===== src/rtl/pipe_stage_reg_if.sv =====
// Handshake bundle between a pipeline stage register and its neighbours.
// slave = the stage register itself, master = the surrounding pipeline.
interface pipe_stage_reg_if #(
  parameter int DATA_W = 69,
  parameter int CTRL_W = 7,
  parameter int CNT_W  = 16
);
  logic              in_valid;
  logic              in_ready;
  logic [DATA_W-1:0] in_data;
  logic [CTRL_W-1:0] in_ctrl;
  logic              out_valid;
  logic              out_ready;
  logic [DATA_W-1:0] out_data;
  logic [CTRL_W-1:0] out_ctrl;
  logic              flush;
  logic [CNT_W-1:0]  stall_cnt;
  logic [CNT_W-1:0]  flush_cnt;

  modport master (
    output in_valid, in_data, in_ctrl, out_ready, flush,
    input  in_ready, out_valid, out_data, out_ctrl, stall_cnt, flush_cnt
  );

  modport slave (
    input  in_valid, in_data, in_ctrl, out_ready, flush,
    output in_ready, out_valid, out_data, out_ctrl, stall_cnt, flush_cnt
  );
endinterface


===== src/rtl/pipe_stage_reg.sv =====
// Two-entry skid pipeline register with flush and registered in_ready.
// Define PIPE_STAGE_PERF_EN to build the saturating stall/flush counters.
module pipe_stage_reg #(
  parameter int DATA_W = 69,
  parameter int CTRL_W = 7,
  parameter int CNT_W  = 16
) (
  input  logic           clk,
  input  logic           rst_n,
  pipe_stage_reg_if.slave bus
);

  typedef enum logic [1:0] {
    ST_EMPTY = 2'd0,
    ST_ONE   = 2'd1,
    ST_TWO   = 2'd2
  } state_t;

  state_t            state_r;
  state_t            state_nxt_s;
  logic              in_ready_r;
  logic              out_valid_r;
  logic [DATA_W-1:0] main_data_r;
  logic [CTRL_W-1:0] main_ctrl_r;
  logic [DATA_W-1:0] skid_data_r;
  logic [CTRL_W-1:0] skid_ctrl_r;
  logic              accept_s;
  logic              consume_s;
  logic              load_main_s;
  logic              skid_to_main_s;
  logic              load_skid_s;

  assign accept_s  = bus.in_valid & in_ready_r;
  assign consume_s = out_valid_r & bus.out_ready;

  // Next-state and datapath load selection; flush overrides every transition.
  always_comb begin
    state_nxt_s    = state_r;
    load_main_s    = 1'b0;
    skid_to_main_s = 1'b0;
    load_skid_s    = 1'b0;
    if (bus.flush) begin
      state_nxt_s = ST_EMPTY;
    end else begin
      case (state_r)
        ST_EMPTY: begin
          if (accept_s) begin
            state_nxt_s = ST_ONE;
            load_main_s = 1'b1;
          end else begin
            state_nxt_s = ST_EMPTY;
          end
        end
        ST_ONE: begin
          if (accept_s && consume_s) begin
            state_nxt_s = ST_ONE;
            load_main_s = 1'b1;
          end else if (accept_s) begin
            state_nxt_s = ST_TWO;
            load_skid_s = 1'b1;
          end else if (consume_s) begin
            state_nxt_s = ST_EMPTY;
          end else begin
            state_nxt_s = ST_ONE;
          end
        end
        ST_TWO: begin
          // in_ready is low here, so only a consume can move the state.
          if (consume_s) begin
            state_nxt_s    = ST_ONE;
            skid_to_main_s = 1'b1;
          end else begin
            state_nxt_s = ST_TWO;
          end
        end
        default: begin
          state_nxt_s = ST_EMPTY;
        end
      endcase
    end
  end

  // State plus registered handshake outputs derived from the next state.
  always_ff @(posedge clk or negedge rst_n) begin
    if (!rst_n) begin
      state_r     <= ST_EMPTY;
      in_ready_r  <= 1'b0;
      out_valid_r <= 1'b0;
    end else begin
      state_r     <= state_nxt_s;
      in_ready_r  <= (state_nxt_s != ST_TWO);
      out_valid_r <= (state_nxt_s != ST_EMPTY);
    end
  end

  // Head register; control is cleared whenever the stage goes empty so a bubble carries no side effects.
  always_ff @(posedge clk or negedge rst_n) begin
    if (!rst_n) begin
      main_data_r <= {DATA_W{1'b0}};
      main_ctrl_r <= {CTRL_W{1'b0}};
    end else begin
      if (load_main_s) begin
        main_data_r <= bus.in_data;
      end else if (skid_to_main_s) begin
        main_data_r <= skid_data_r;
      end else begin
        main_data_r <= main_data_r;
      end
      if (state_nxt_s == ST_EMPTY) begin
        main_ctrl_r <= {CTRL_W{1'b0}};
      end else if (load_main_s) begin
        main_ctrl_r <= bus.in_ctrl;
      end else if (skid_to_main_s) begin
        main_ctrl_r <= skid_ctrl_r;
      end else begin
        main_ctrl_r <= main_ctrl_r;
      end
    end
  end

  // Skid register catches the entry accepted while the head is blocked.
  always_ff @(posedge clk or negedge rst_n) begin
    if (!rst_n) begin
      skid_data_r <= {DATA_W{1'b0}};
      skid_ctrl_r <= {CTRL_W{1'b0}};
    end else if (load_skid_s) begin
      skid_data_r <= bus.in_data;
      skid_ctrl_r <= bus.in_ctrl;
    end else begin
      skid_data_r <= skid_data_r;
      skid_ctrl_r <= skid_ctrl_r;
    end
  end

  assign bus.in_ready  = in_ready_r;
  assign bus.out_valid = out_valid_r;
  assign bus.out_data  = main_data_r;
  assign bus.out_ctrl  = main_ctrl_r;

`ifdef PIPE_STAGE_PERF_EN
  logic [CNT_W-1:0] stall_cnt_r;
  logic [CNT_W-1:0] flush_cnt_r;

  function automatic logic [CNT_W-1:0] sat_inc(input logic [CNT_W-1:0] value);
    if (value == {CNT_W{1'b1}}) begin
      return value;
    end else begin
      return value + {{(CNT_W-1){1'b0}}, 1'b1};
    end
  endfunction

  // Saturating counters: stalled head cycles, and flushes that discarded something.
  always_ff @(posedge clk or negedge rst_n) begin
    if (!rst_n) begin
      stall_cnt_r <= {CNT_W{1'b0}};
      flush_cnt_r <= {CNT_W{1'b0}};
    end else begin
      if (out_valid_r && !bus.out_ready) begin
        stall_cnt_r <= sat_inc(stall_cnt_r);
      end else begin
        stall_cnt_r <= stall_cnt_r;
      end
      if (bus.flush && (state_r != ST_EMPTY)) begin
        flush_cnt_r <= sat_inc(flush_cnt_r);
      end else begin
        flush_cnt_r <= flush_cnt_r;
      end
    end
  end

  assign bus.stall_cnt = stall_cnt_r;
  assign bus.flush_cnt = flush_cnt_r;
`else
  assign bus.stall_cnt = {CNT_W{1'b0}};
  assign bus.flush_cnt = {CNT_W{1'b0}};
`endif

endmodule

===== src/flat_wrapper.sv =====
// flat-port wrapper written by rule: the top's interface ports become plain ports
module pipe_stage_reg_flat 
#(
  parameter int DATA_W = 69,
  parameter int CTRL_W = 7,
  parameter int CNT_W  = 16
)
  (clk, rst_n, bus_in_valid, bus_in_data, bus_in_ctrl, bus_out_ready, bus_flush, bus_in_ready, bus_out_valid, bus_out_data, bus_out_ctrl, bus_stall_cnt, bus_flush_cnt);
  pipe_stage_reg_if #(.DATA_W(DATA_W), .CTRL_W(CTRL_W), .CNT_W(CNT_W)) bus_i ();
  input  logic clk;
  input  logic rst_n;
  input wire logic [$bits(bus_i.in_valid)-1:0] bus_in_valid;
  input wire logic [$bits(bus_i.in_data)-1:0] bus_in_data;
  input wire logic [$bits(bus_i.in_ctrl)-1:0] bus_in_ctrl;
  input wire logic [$bits(bus_i.out_ready)-1:0] bus_out_ready;
  input wire logic [$bits(bus_i.flush)-1:0] bus_flush;
  output wire logic [$bits(bus_i.in_ready)-1:0] bus_in_ready;
  output wire logic [$bits(bus_i.out_valid)-1:0] bus_out_valid;
  output wire logic [$bits(bus_i.out_data)-1:0] bus_out_data;
  output wire logic [$bits(bus_i.out_ctrl)-1:0] bus_out_ctrl;
  output wire logic [$bits(bus_i.stall_cnt)-1:0] bus_stall_cnt;
  output wire logic [$bits(bus_i.flush_cnt)-1:0] bus_flush_cnt;
  assign bus_i.in_valid = bus_in_valid;
  assign bus_i.in_data = bus_in_data;
  assign bus_i.in_ctrl = bus_in_ctrl;
  assign bus_i.out_ready = bus_out_ready;
  assign bus_i.flush = bus_flush;
  assign bus_in_ready = bus_i.in_ready;
  assign bus_out_valid = bus_i.out_valid;
  assign bus_out_data = bus_i.out_data;
  assign bus_out_ctrl = bus_i.out_ctrl;
  assign bus_stall_cnt = bus_i.stall_cnt;
  assign bus_flush_cnt = bus_i.flush_cnt;
  pipe_stage_reg #(.DATA_W(DATA_W), .CTRL_W(CTRL_W), .CNT_W(CNT_W)) u_core (.clk(clk), .rst_n(rst_n), .bus(bus_i));
endmodule

===== config.mk =====
export PLATFORM = ihp-sg13g2
export DESIGN_NAME = pipe_stage_reg_flat
export DESIGN_NICKNAME = d
export VERILOG_FILES = /design/src/rtl/pipe_stage_reg_if.sv /design/src/rtl/pipe_stage_reg.sv /design/src/flat_wrapper.sv
export SDC_FILE = /design/constraint.sdc
export NUM_CORES = 1
export LEC_CHECK = 0
export BUFFER_PORTS_ARGS = -buffer_cell sg13g2_buf_2
export CAP_MARGIN = 20
export CORE_MARGIN = 30
export CORE_UTILIZATION = 55
export CTS_CLUSTER_DIAMETER = 150
export DETAILED_ROUTE_END_ITERATION = 10
export GPL_TIMING_DRIVEN = 0
export HOLD_SLACK_MARGIN = 0.08
export PLACE_DENSITY = 0.85
export SYNTH_ARGS = -nofsm -noshare
export SYNTH_HDL_FRONTEND = slang
export SYNTH_SLANG_ARGS = --single-unit

===== constraint.sdc =====
create_clock -name clk -period 1.7 [get_ports clk]
set_input_delay 0 -clock clk [delete_from_list [all_inputs] [get_ports clk]]
set_output_delay 0 -clock clk [all_outputs]
set_load 0.05 [all_outputs]

* Word-level counts from Yosys, hierarchy flattened
Cells that the tools add are included.
** Word-level totals
- Register bits :: 156
** Cells by class
- Reductions and logical operators :: 6
- Mux-type cells :: 22
- Bitwise logic cells :: 2
- Eq/ne operators :: 3
** Operators with widths (count)
- $mux W69 :: 2
- $mux W7 :: 3
- $mux W1 :: 11
- $mux W2 :: 4
- $pmux W2 S3 :: 1
- $logic_not A2 Y1 :: 2
- $reduce_bool A2 Y1 :: 2
- $reduce_bool A3 Y1 :: 1
- $and A1 B1 Y1 :: 2
- $eq A2 B1 Y1 const B :: 1
- $eq A2 B2 Y1 const B :: 1
- $ne A2 B2 Y1 const B :: 1
- $pmux W1 S2 :: 1
- $logic_and A1 B1 Y1 :: 1

* Longest topological paths before layout
Gate-level depths: netlist (run 1).
- Depth after elaboration :: 8
- Depth in mapped cells :: 8
- Depth with buffers taken out :: 4

* Worst setup path after synthesis (run 1)
No wires, ideal clock.
- Path kind :: flip-flop to flip-flop
- Start point :: reg u_core.in_ready_r, in the netlist u_core.bus.in_ready
- End point :: reg u_core.skid_data_r[10]
- Data required time :: 1.578 ns
- Cell stages (with the launch flop) :: 9
- Path slack :: 0.497 ns
- Arrival time :: 1.081 ns
- Path through :: dfrbpq_1 > nand2_2 > nor2_2 > buf_2 > and2_1 > buf_8 > buf_16 > buf_16 > mux2_1
** On the way
- Cells in the longest elaborated chain, start to end :: 5
** RTL lines
- from (decl) :: line pipe_stage_reg.sv:21 : logic in_ready_r;
- from (signal assigned) :: line pipe_stage_reg.sv:91 : in_ready_r <= (state_nxt_s != ST_TWO);
- $and A1 B1 Y1 * :: line pipe_stage_reg.sv:33 : assign accept_s = bus.in_valid & in_ready_r;
- $mux W1 or $logic_and A1 B1 Y1 (tied branches) :: line pipe_stage_reg.sv:58, pipe_stage_reg.sv:55
- $mux W1 * :: line pipe_stage_reg.sv:55 : if (accept_s && consume_s) begin
- $mux W1 * :: line pipe_stage_reg.sv:45 : case (state_r)
- $mux W1 * :: line pipe_stage_reg.sv:42 : if (bus.flush) begin
- to (signal assigned) :: line pipe_stage_reg.sv:124 : skid_data_r <= {DATA_W{1'b0}};
- to (signal assigned) :: line pipe_stage_reg.sv:127 : skid_data_r <= bus.in_data;
- to (signal assigned) :: line pipe_stage_reg.sv:130 : skid_data_r <= skid_data_r;
- to (decl) :: line pipe_stage_reg.sv:25 : logic [DATA_W-1:0] skid_data_r;
Mark *: on every way between the ends. The rest lies on a longest branch, timed or not.
A chain may end at the register's enable or synchronous reset.

* Worst setup path in the final report (run 1)
- Start point :: reg u_core.state_r[0]
- End point :: reg u_core.main_data_r[62], in the netlist u_core.bus.out_data[62]
** On the way
- Cells in the longest elaborated chain, start to end :: 4
** RTL lines
- from (decl) :: line pipe_stage_reg.sv:19 : state_t state_r;
- from (signal assigned) :: line pipe_stage_reg.sv:90 : state_r <= state_nxt_s;
- $eq A2 B1 Y1 (tied with other cells) :: line pipe_stage_reg.sv:45
- $pmux W1 S2 or $mux W1 (tied branches) :: line pipe_stage_reg.sv:45
- $mux W1 :: line pipe_stage_reg.sv:42
- $mux W69 or $reduce_bool A2 Y1 (tied branches)
- to (signal assigned) :: line pipe_stage_reg.sv:103 : main_data_r <= bus.in_data;
- to (signal assigned) :: line pipe_stage_reg.sv:105 : main_data_r <= skid_data_r;
- to (signal assigned) :: line pipe_stage_reg.sv:107 : main_data_r <= main_data_r;
- to (decl) :: line pipe_stage_reg.sv:23 : logic [DATA_W-1:0] main_data_r;
Parallel ways exist; a longest one is shown, timed or not.

==> flow_metrics.env, run 1 <==
export IMPL_outcome="finished, violations left"
export IMPL_violations="max-fanout violations"
export IMPL_fin_area_um2=18100
export IMPL_crit_chain="nand2b_1 > nor3_2 > buf_8 > buf_1 > buf_4 > buf_1 > a22oi_1 > a22oi_1"
export IMPL_place_area_um2=15170
export IMPL_synth_most_common_cell="dfrbpq_1"
export IMPL_clock_latency_ns=0.37
export IMPL_drt_iter0_drc=649
export IMPL_synth_top_cells_by_count="dfrbpq_1 (156), a22oi_1 (145), inv_1 (78)"
export IMPL_synthXorXnorAreaFrac_pct=0.1122
export IMPL_crit_fanout=8
export IMPL_synthTopCellsByArea="dfrbpq_1 (59%), a22oi_1 (12%), mux2_1 (11%)"
export IMPL_crit_arrival_ns=1.84
export IMPL_synth_mux_area_share_pct=10.66
export IMPL_synth_top_area_cell="dfrbpq_1"
export IMPL_h_tree_depth=5
export IMPL_finalClockSkew_ns=0.005286
export IMPL_drv_fanout=1
export IMPL_drive_gt1_share_pct=24.67
export IMPL_synthSimpleGateAreaFrac_pct=5.356
export IMPL_dp_hpwl_um=24710
export IMPL_swShare_pct=24.42
export IMPL_ys_seq_elements=156
export IMPL_cp_slowest_cell="dfrbpq_1"
export IMPL_powerDensity_nw_per_um2=780.1
export IMPL_period_share_pct=94.79
export IMPL_syn_avg_cell_area_um2=20.07
export IMPL_tns_ns=0
export IMPL_core_um2=23150
export IMPL_vias=6675
export IMPL_switching_power_w=0.003449
export IMPL_yosysWarningCount=1
export IMPL_r2r_start="u_core.state_r[0]"
export IMPL_worst_setup_path_end_kind="register"
export IMPL_setup_viol=0
export IMPL_nets=1129
export IMPL_crit_path_max_incr_delay_ns=0.20
export IMPL_rsz0062_at_grt="no"
export IMPL_grt_max_degree=17
export IMPL_cts_made_buffers=49
export IMPL_grt_pass1_wl_um=54000
export IMPL_seq_area_frac_synth_pct=59.06
export IMPL_drc=0
export IMPL_seqCellArea_um2=7642
export IMPL_ir_worst_vdd_mv=36.30
export IMPL_r2r_slack_ns=0.09
export IMPL_criticalPathCategory="register to register"
export IMPL_drv_slew=0
export IMPL_hold_viol=0
export IMPL_synth_cell_types=22
export IMPL_internal_power_w=0.01067
export IMPL_rows=40
export IMPL_io_buffers=158
export IMPL_hold_class="primary input to asynchronous set/reset pin"
export IMPL_vias_per_cell=6.357
export IMPL_power_frac_seq_pct=51.1
export IMPL_worst_r2r_endpoint="u_core.bus.out_data[62]"
export IMPL_grt_pass1_vias=6834
export IMPL_crit_required_ns=1.92
export IMPL_grt_overflow=0
export IMPL_chipHeight_um=213.4
export IMPL_chipWidth_um=213.4
export IMPL_tap_cells=0
export IMPL_maxSlewHeadroom_pct=89.61
export IMPL_power_leakage_nw=515.7
export IMPL_postSynth_topFlopCell="dfrbpq_1"
export IMPL_placed_cells=912
export IMPL_path_clk_slew_ns=0.03
export IMPL_worst_slew_pin_slew_ns=0.2604
export IMPL_area_growth_syn_to_layout_pct=39.82
export IMPL_wl_per_cell_um=35.24
export IMPL_worst_setup_path_start_kind="register"
export IMPL_start_util_pct=55.92
export IMPL_fillCellCount=798
export IMPL_synth_top_area_share_pct=59.06
export IMPL_synth_comb_area_leader="compound AO/OA/AOI/OAI gates"
export IMPL_wirelength_um=37000
export IMPL_clock_root_buffer="buf_8"
export IMPL_n_antenna_cell=0
export IMPL_track_usage_pct=10.65
export IMPL_synth_compound_area_share_pct=13.29
export IMPL_ff2ff_path_depth=8
export IMPL_first_pass_iters=5
export IMPL_clock_sinks=156
export IMPL_globalplace_congestion=0.5569
export IMPL_post_cts_setup_buffers=0
export IMPL_ioPinCount=191
export IMPL_dieArea_um2=45550
export IMPL_drtAntennaViolNets=0
export IMPL_fmax_mhz=620.5
export IMPL_synth_cells=645
export IMPL_post_route_min_period_ns=1.612
export IMPL_p_clk_share_pct=28.8
export IMPL_syn_cell_area_um2=12950
export IMPL_antenna_found_initial=0
export IMPL_cts_tree="done"
export IMPL_multiInputGateArea_um2=3812
export IMPL_drv_cap=0
export IMPL_final_cells=1050
export IMPL_cts_path_max_buffers=3
export IMPL_p_comb_share_pct=20.1
==> stage by stage <==
step,total power [W],setup slack (ns),hold slack (ns),util [%]
2_1_floorplan,0.008886,0.4969,0.09701,-
3_5_place_dp,0.009802,-0.2292,0.1832,65.53
5_1_grt,0.01454,0.01148,0.1195,78.18
3_3_place_gp,0.009676,-0.4156,0.1773,63.08
6_report,0.01412,0.08850,0.1187,78.18
4_1_cts,0.01400,0.02293,0.1206,78.13
==> power by group through the flow <==
stage / combinational (W) / sequential [W] / clock [W]
floorplan: 0.00102 / 0.00786 / 0
global placement: 0.00250 / 0.00718 / 0
detailed placement: 0.00260 / 0.00720 / 0
CTS: 0.00278 / 0.00718 / 0.00405
global route: 0.00302 / 0.00730 / 0.00422
finish: 0.00284 / 0.00722 / 0.00406
==> final cells by class <==
cell class                 instances  area share [%]
clock inverter                     4          0.1203
buffer                            86           5.854
clock buffer                      49           8.310
inverter                          78           2.346
timing repair buffer             321           18.81
multi-input combinational        324           21.06
sequential                       156           42.22
tie                               32           1.283
==> worst max-delay path by stage <==
stage,start,end,slack (ns),cells after the start
2_1_floorplan,u_core.bus.in_ready,u_core.skid_data_r[10],0.50,8
3_3_place_gp,rst_n,u_core.bus.out_data[42],-0.42,1
6_report,u_core.state_r[0],u_core.bus.out_data[62],0.09,8
4_1_cts,u_core.state_r[1],u_core.skid_data_r[44],0.02,10
5_1_grt,u_core.state_r[0],u_core.bus.out_data[8],0.01,8
3_5_place_dp,u_core.state_r[1],u_core.skid_data_r[31],-0.23,10
==> routing by layer <==
layer	vias up	global-route usage, %	wire [µm]
Metal1	3133	-	-
Metal2	3193	27.54	19440
Metal3	346	15.71	15280
Metal4	3	0.6839	2247
Metal5	-	0	36
==> flip-flops by register name, summed over array words and instances (netlist names) <==
name	cells
u_core.bus.in_ready	1
u_core.bus.out_ctrl	7
u_core.bus.out_data	69
u_core.bus.out_valid	1
u_core.skid_ctrl_r	7
u_core.skid_data_r	69
u_core.state_r	2
==> critical path, delay by kind of cell (launching register included) <==
kind,cells,cell delay (ns)
buffers and inverters,4,0.67
and+or+nand+nor,2,0.35
AOI/OAI and AO/OA,2,0.25
DFF,1,0.20
==> placed cells by master, fill, tap and decap left out, drive strengths merged <==
| cell type | count |
|---|---|
| nand2b | 3 |
| nor2 | 1 |
| nand2 | 79 |
| a22oi | 145 |
| tielo | 32 |
| o21ai | 3 |
| nor3 | 1 |
| a221oi | 7 |
| dfrbpq | 156 |
| and2 | 4 |
| dlygate4sd3 | 85 |
| inv | 82 |
| or3 | 1 |
| mux2 | 76 |
| xnor2 | 1 |
| buf | 371 |
| or2 | 1 |
| a21oi | 2 |
==> repair_timing <==
action	in CTS	in global routing
hold endpoints to repair	155	0
hold buffers	85	0
pin swaps	0	0
resized for setup	3	4
gates cloned	0	0
setup endpoints to repair	32	23
==> cells by family (layout without fill, tap and decap cells) <==
logic type,Yosys count,after routing
buf+inv,164,538
compound gates,157,157
flops,156,156
simple gates,90,90
mux,76,76
other cells,1,32
xor+xnor,1,1
Power figures use the tool's default switching activity.
==> inputs of run 2 (changes only) <==
--- a/config.mk
+++ b/config.mk
@@ -9,6 +9,7 @@
 export CAP_MARGIN = 20
 export CORE_MARGIN = 30
 export CORE_UTILIZATION = 55
+export CTS_BUF_LIST = sg13g2_buf_4 sg13g2_buf_8
 export CTS_CLUSTER_DIAMETER = 150
 export DETAILED_ROUTE_END_ITERATION = 10
 export GPL_TIMING_DRIVEN = 0
==> flow_metrics.env, run 2 (same netlist as run 1, synthesis figures left out) <==
export IMPL_fillCellCount=849
export IMPL_path_delay_family="buffers and inverters"
export IMPL_period_share_pct=94.97
export IMPL_hold_class="primary input to asynchronous set/reset pin"
export IMPL_worst_slew_pin_slew_ns=0.2587
export IMPL_grt_overflow=0
export IMPL_cp_num_buf_inv=6
export IMPL_path_depth=10
export IMPL_cts_made_buffers=49
export IMPL_ioPinCount=191
export IMPL_worst_setup_path_end_kind="register"
export IMPL_crit_path_max_incr_delay_ns=0.23
export IMPL_final_cells=1045
export IMPL_tap_cells=0
export IMPL_drv_slew=0
export IMPL_rows=40
export IMPL_drtAntennaViolNets=0
export IMPL_grt_use_metal4_pct=0.5587
export IMPL_dieArea_um2=45550
export IMPL_fin_ws_ns=0.08552
export IMPL_finalClockSkew_ns=0.004411
export IMPL_seqCellArea_um2=7642
export IMPL_io_buffers=158
export IMPL_criticalPathCategory="register to register"
export IMPL_maxSlewHeadroom_pct=89.68
export IMPL_setup_viol=0
export IMPL_dp_hpwl_um=24710
export IMPL_wl_metal2_um=18950
export IMPL_worst_setup_path_start_kind="register"
export IMPL_switching_power_w=0.003321
export IMPL_grt_pass1_wl_um=53570
export IMPL_first_pass_iters=5
export IMPL_use_metal2_pct=27.18
export IMPL_crit_fanout=8
export IMPL_clock_latency_ns=0.31
export IMPL_place_ws_ns=-0.2292
export IMPL_wl_metal3_um=15250
export IMPL_hold_ws_ns=0.2038
export IMPL_swShare_pct=25.01
export IMPL_p_comb_share_pct=21.1
export IMPL_ff2ff_path_depth=10
export IMPL_crit_chain="or2_1 > nor2_2 > buf_2 > and2_1 > buf_8 > buf_16 > buf_4 > buf_16 > buf_1 > mux2_1"
export IMPL_wl_metal4_um=2356
export IMPL_hold_viol=0
export IMPL_chipHeight_um=213.4
export IMPL_layout_common_cells="buf_2 (181), dfrbpq_1 (156), a22oi_1 (145)"
export IMPL_vias=6720
export IMPL_place_area_um2=15170
export IMPL_chipWidth_um=213.4
export IMPL_core_um2=23150
export IMPL_p_clk_share_pct=24.5
export IMPL_worst_r2r_endpoint="u_core.skid_data_r[13]"
export IMPL_drc=0
export IMPL_drt_iter0_drc=574
export IMPL_grt_pass1_vias=6766
export IMPL_rsz0062_at_grt="no"
export IMPL_vias_per_cell=6.431
export IMPL_wl_per_cell_um=35.00
export IMPL_antenna_found_initial=0
export IMPL_path_clk_slew_ns=0.03
export IMPL_power_leakage_nw=523.0
export IMPL_drv_fanout=1
export IMPL_cpMostUsedCell="buf_16"
export IMPL_cts_path_max_buffers=3
export IMPL_cp_slowest_cell="mux2_1"
export IMPL_grt_max_degree=17
export IMPL_ir_worst_vdd_mv=8.954
export IMPL_area_growth_syn_to_layout_pct=36.45
export IMPL_h_tree_depth=5
export IMPL_internal_power_w=0.009957
export IMPL_multiInputGateArea_um2=3812
export IMPL_clock_root_buffer="buf_8"
export IMPL_fin_area_um2=17670
export IMPL_fmax_mhz=619.4
export IMPL_r2r_slack_ns=0.09
export IMPL_busiest_layer="Metal2"
export IMPL_crit_required_ns=1.88
export IMPL_violations="max-fanout violations"
export IMPL_globalplace_congestion=0.5569
export IMPL_clock_sinks=156
export IMPL_crit_arrival_ns=1.80
export IMPL_drive_gt1_share_pct=24.50
export IMPL_placed_cells=912
export IMPL_r2r_start="u_core.state_r[1]"
export IMPL_power_frac_seq_pct=54.3
export IMPL_track_usage_pct=10.51
export IMPL_metal3_usage_pct=15.60
export IMPL_post_cts_setup_buffers=0
export IMPL_cts_tree="done"
export IMPL_powerDensity_nw_per_um2=751.7
export IMPL_nets=1124
export IMPL_post_route_min_period_ns=1.614
export IMPL_n_antenna_cell=0
export IMPL_layout_commonest_cell="buf_2"
export IMPL_drv_cap=0
export IMPL_start_util_pct=55.92
export IMPL_wirelength_um=36580
export IMPL_outcome="finished, violations left"
## run 2: final cells by class
type | instances | area share [%]
Sequential cell | 156 | 43.26
Multi-Input combinational cell | 324 | 21.58
Timing Repair Buffer | 316 | 18.78
Clock buffer | 49 | 6.543
Buffer | 86 | 5.998
Inverter | 78 | 2.403
Tie cell | 32 | 1.315
Clock inverter | 4 | 0.1233
## run 2: how the worst max path moves through the flow
stage               slack (ns)                start                 endpoint
floorplan                 0.50  u_core.bus.in_ready   u_core.skid_data_r[10]
global placement         -0.42                rst_n  u_core.bus.out_data[42]
detailed placement       -0.23    u_core.state_r[1]   u_core.skid_data_r[31]
CTS                       0.09    u_core.state_r[1]   u_core.skid_data_r[19]
global route             0.004    u_core.state_r[1]   u_core.skid_data_r[13]
finish                    0.09    u_core.state_r[1]   u_core.skid_data_r[13]
## run 2: tightest hold or removal path: cells and delay by family
kind / cells / cell delay [ns]
buffers and inverters: 3 / 0.37
## run 2: power by group through the flow
stage          clock network, W  logic, W  registers (W)
2_1_floorplan                 0   0.00102        0.00786
3_3_place_gp                  0   0.00250        0.00718
3_5_place_dp                  0   0.00260        0.00720
4_1_cts                 0.00325   0.00274        0.00717
5_1_grt                 0.00341   0.00298        0.00730
6_report                0.00326   0.00280        0.00722
## run 2: stage by stage
step | util (%) | power [W] | setup TNS (ns)
after floorplan | - | 0.008886 | 0
after global placement | 63.08 | 0.009676 | -58.32
after detailed placement | 65.53 | 0.009802 | -6.258
after CTS | 76.29 | 0.01317 | 0
after global routing | 76.30 | 0.01369 | 0
final | 76.30 | 0.01328 | 0
## run 2: timing repair
action,in CTS,in global routing
setup endpoints to repair,32,1
gates cloned,0,0
endpoints found under the hold margin,155,0
gates resized for setup,3,1
hold buffers,80,0
## run 2: layer usage
layer | vias to the layer above | part of all wire [%]
Metal4 | 7 | 6.4
Metal2 | 3219 | 52
Metal3 | 363 | 42
Metal5 | - | 0.074
Metal1 | 3131 | -
==> inputs of run 3 (changes only) <==
--- a/config.mk
+++ b/config.mk
@@ -5,6 +5,7 @@
 export SDC_FILE = /design/constraint.sdc
 export NUM_CORES = 1
 export LEC_CHECK = 0
+export ABC_AREA = 1
 export BUFFER_PORTS_ARGS = -buffer_cell sg13g2_buf_2
 export CAP_MARGIN = 20
 export CORE_MARGIN = 30
==> flow_metrics.env, run 3 <==
export IMPL_rows=40
export IMPL_fillCellCount=913
export IMPL_fin_area_um2=17510
export IMPL_drc=0
export IMPL_place_area_um2=15030
export IMPL_first_pass_iters=5
export IMPL_io_buffers=158
export IMPL_drtAntennaViolNets=0
export IMPL_p_comb_share_pct=21.8
export IMPL_synth_top_cells_by_count="dfrbpq_1 (156), nand2_1 (150), o21ai_1 (114)"
export IMPL_r2r_start="u_core.state_r[1]"
export IMPL_seq_area_frac_synth_pct=59.45
export IMPL_drv_cap=0
export IMPL_drv_slew=0
export IMPL_ir_worst_vdd_mv=9.258
export IMPL_n_antenna_cell=0
export IMPL_grt_pass1_vias=6890
export IMPL_synth_cell_types=19
export IMPL_powerDensity_nw_per_um2=767.8
export IMPL_final_cells=1142
export IMPL_hold_class="primary input to asynchronous set/reset pin"
export IMPL_yosysWarningCount=1
export IMPL_ys_seq_elements=156
export IMPL_synthTopCellsByArea="dfrbpq_1 (59%), nand2_1 (8.5%), o21ai_1 (8.0%)"
export IMPL_path_clk_slew_ns=0.03
export IMPL_area_growth_syn_to_layout_pct=36.22
export IMPL_fin_ws_ns=0.1029
export IMPL_h_tree_depth=5
export IMPL_power_leakage_nw=508.5
export IMPL_globalplace_congestion=0.5536
export IMPL_criticalPathCategory="register to register"
export IMPL_synth_top_area_share_pct=59.45
export IMPL_clock_sinks=156
export IMPL_wl_per_cell_um=30.23
export IMPL_post_cts_setup_buffers=0
export IMPL_synth_cells=750
export IMPL_placed_cells=1010
export IMPL_syn_avg_cell_area_um2=17.14
export IMPL_crit_fanout=8
export IMPL_cp_num_buf_inv=8
export IMPL_worst_slew_pin_slew_ns=0.2638
export IMPL_chipWidth_um=212.9
export IMPL_dieArea_um2=45320
export IMPL_layout_common_cells="buf_2 (173), dfrbpq_1 (156), nand2_1 (150)"
export IMPL_chipHeight_um=212.9
export IMPL_wl_metal3_um=14850
export IMPL_p_clk_share_pct=24.1
export IMPL_dp_hpwl_um=24310
export IMPL_vias=6609
export IMPL_path_delay_family="buffers and inverters"
export IMPL_wirelength_um=34520
export IMPL_wl_metal2_um=18050
export IMPL_violations="max-fanout violations"
export IMPL_ioPinCount=191
export IMPL_crit_required_ns=1.86
export IMPL_top_layer="Metal4"
export IMPL_r2r_slack_ns=0.10
export IMPL_track_usage_pct=10.03
export IMPL_antenna_found_initial=0
export IMPL_grt_pass1_wl_um=50970
export IMPL_cp_slowest_cell="dfrbpq_1"
export IMPL_synth_top_area_cell="dfrbpq_1"
export IMPL_startpoint="u_core.state_r[1]"
export IMPL_clock_root_buffer="buf_8"
export IMPL_rsz0062_at_grt="no"
export IMPL_crit_arrival_ns=1.75
export IMPL_worst_r2r_endpoint="u_core.skid_data_r[42]"
export IMPL_vias_per_cell=5.787
export IMPL_post_route_min_period_ns=1.597
export IMPL_switching_power_w=0.003508
export IMPL_swShare_pct=26.09
export IMPL_cts_made_buffers=49
export IMPL_drive_gt1_share_pct=22.68
export IMPL_grt_max_degree=17
export IMPL_setup_viol=0
export IMPL_postSynth_topFlopCell="dfrbpq_1"
export IMPL_maxSlewHeadroom_pct=89.48
export IMPL_cts_path_max_buffers=3
export IMPL_crit_path_max_incr_delay_ns=0.20
export IMPL_core_um2=23080
export IMPL_outcome="finished, violations left"
export IMPL_synth_most_common_cell="dfrbpq_1"
export IMPL_power_frac_seq_pct=54.1
export IMPL_drv_fanout=1
export IMPL_start_util_pct=55.70
export IMPL_clock_latency_ns=0.30
export IMPL_finalClockSkew_ns=0.006341
export IMPL_endpoint="u_core.skid_data_r[42]"
export IMPL_fmax_mhz=626.2
export IMPL_ff2ff_path_depth=13
export IMPL_hold_viol=0
export IMPL_place_ws_ns=-0.01379
export IMPL_wl_metal4_um=1615
export IMPL_syn_cell_area_um2=12860
export IMPL_nets=1221
export IMPL_worst_setup_path_end_kind="register"
export IMPL_tap_cells=0
export IMPL_period_share_pct=93.94
export IMPL_worst_setup_path_start_kind="register"
export IMPL_grt_overflow=0
export IMPL_internal_power_w=0.009936
export IMPL_layout_commonest_cell="buf_2"
export IMPL_cts_tree="done"
export IMPL_drt_iter0_drc=442
export IMPL_crit_chain="inv_1 > nand2_1 > nor2_1 > buf_2 > buf_2 > nand2_1 > buf_4 > buf_4 > buf_2 > buf_4 > buf_1 > nand2_1 > o21ai_1"
export IMPL_path_depth=13
==> run 3: cell type report <==
cell class / count / area (µm²) / area share, %
Sequential cell: 156 / 7642 / 43.64
Clock inverter: 4 / 21.77 / 0.1243
Timing Repair Buffer: 308 / 3253 / 18.58
Buffer: 80 / 860.0 / 4.911
Multi-Input combinational cell: 459 / 4044 / 23.10
Tie cell: 32 / 232.2 / 1.326
Inverter: 54 / 301.2 / 1.720
Clock buffer: 49 / 1156 / 6.600
==> run 3: worst min-delay path by stage <==
stage	start	cells past startpoint	slack, ns	end
after floorplan	rst_n	0	0.1	u_core.bus.in_ready
after global placement	bus_in_data[28]	3	0.18	u_core.skid_data_r[28]
after detailed placement	bus_in_data[34]	3	0.18	u_core.skid_data_r[34]
after CTS	bus_in_data[33]	4	0.23	u_core.skid_data_r[33]
after global routing	bus_in_ctrl[0]	3	0.24	u_core.skid_ctrl_r[0]
final	rst_n	3	0.25	u_core.skid_data_r[55]
==> run 3: cell families (layout without fill, tap and decap cells) <==
family	count (synthesis)	after routing	share of synthesized area, %
compound gates	189	189	13.34
flops	156	156	59.45
mux	29	29	4.093
buf+inv	134	495	9.033
other cells	1	32	0.05646
simple gates	241	241	14.03
==> run 3: tightest hold or removal path, stage by stage <==
cell and delay (ns):
buf_2 0.07, buf_1 0.15, buf_1 0.19
==> run 3: repair_timing <==
action	4_1_cts	5_1_grt
hold buffers	79	0
hold endpoints to repair	155	0
setup endpoints to repair	16	52
resized for setup	3	5
==> run 3: stage by stage <==
stage / util, % / setup TNS [ns] / hold slack, ns / total power [W]
final: 75.87 / 0 / 0.2456 / 0.01344
after global placement: 62.89 / -61.11 / 0.1812 / 0.009907
after CTS: 75.83 / 0 / 0.2343 / 0.01339
after global routing: 75.87 / 0 / 0.2412 / 0.01394
after floorplan: - / 0 / 0.09701 / 0.009039
after detailed placement: 65.12 / -0.01379 / 0.1813 / 0.01004
==> run 3: metal layers <==
metal | vias up | GRT usage (%)
Metal1 | 3290 | -
Metal2 | 3095 | 25.23
Metal3 | 224 | 15.38
Metal4 | 0 | 0.6181
Metal5 | - | 0
==> run 3: power by group through the flow <==
| stage | combinational (W) | sequential (W) | clock [W] |
|---|---|---|---|
| 3_5_place_dp | 0.00276 | 0.00728 | 0 |
| 5_1_grt | 0.00316 | 0.00736 | 0.00341 |
| 6_report | 0.00294 | 0.00727 | 0.00324 |
| 4_1_cts | 0.00291 | 0.00725 | 0.00324 |
| 2_1_floorplan | 0.000985 | 0.00805 | 0 |
| 3_3_place_gp | 0.00265 | 0.00726 | 0 |
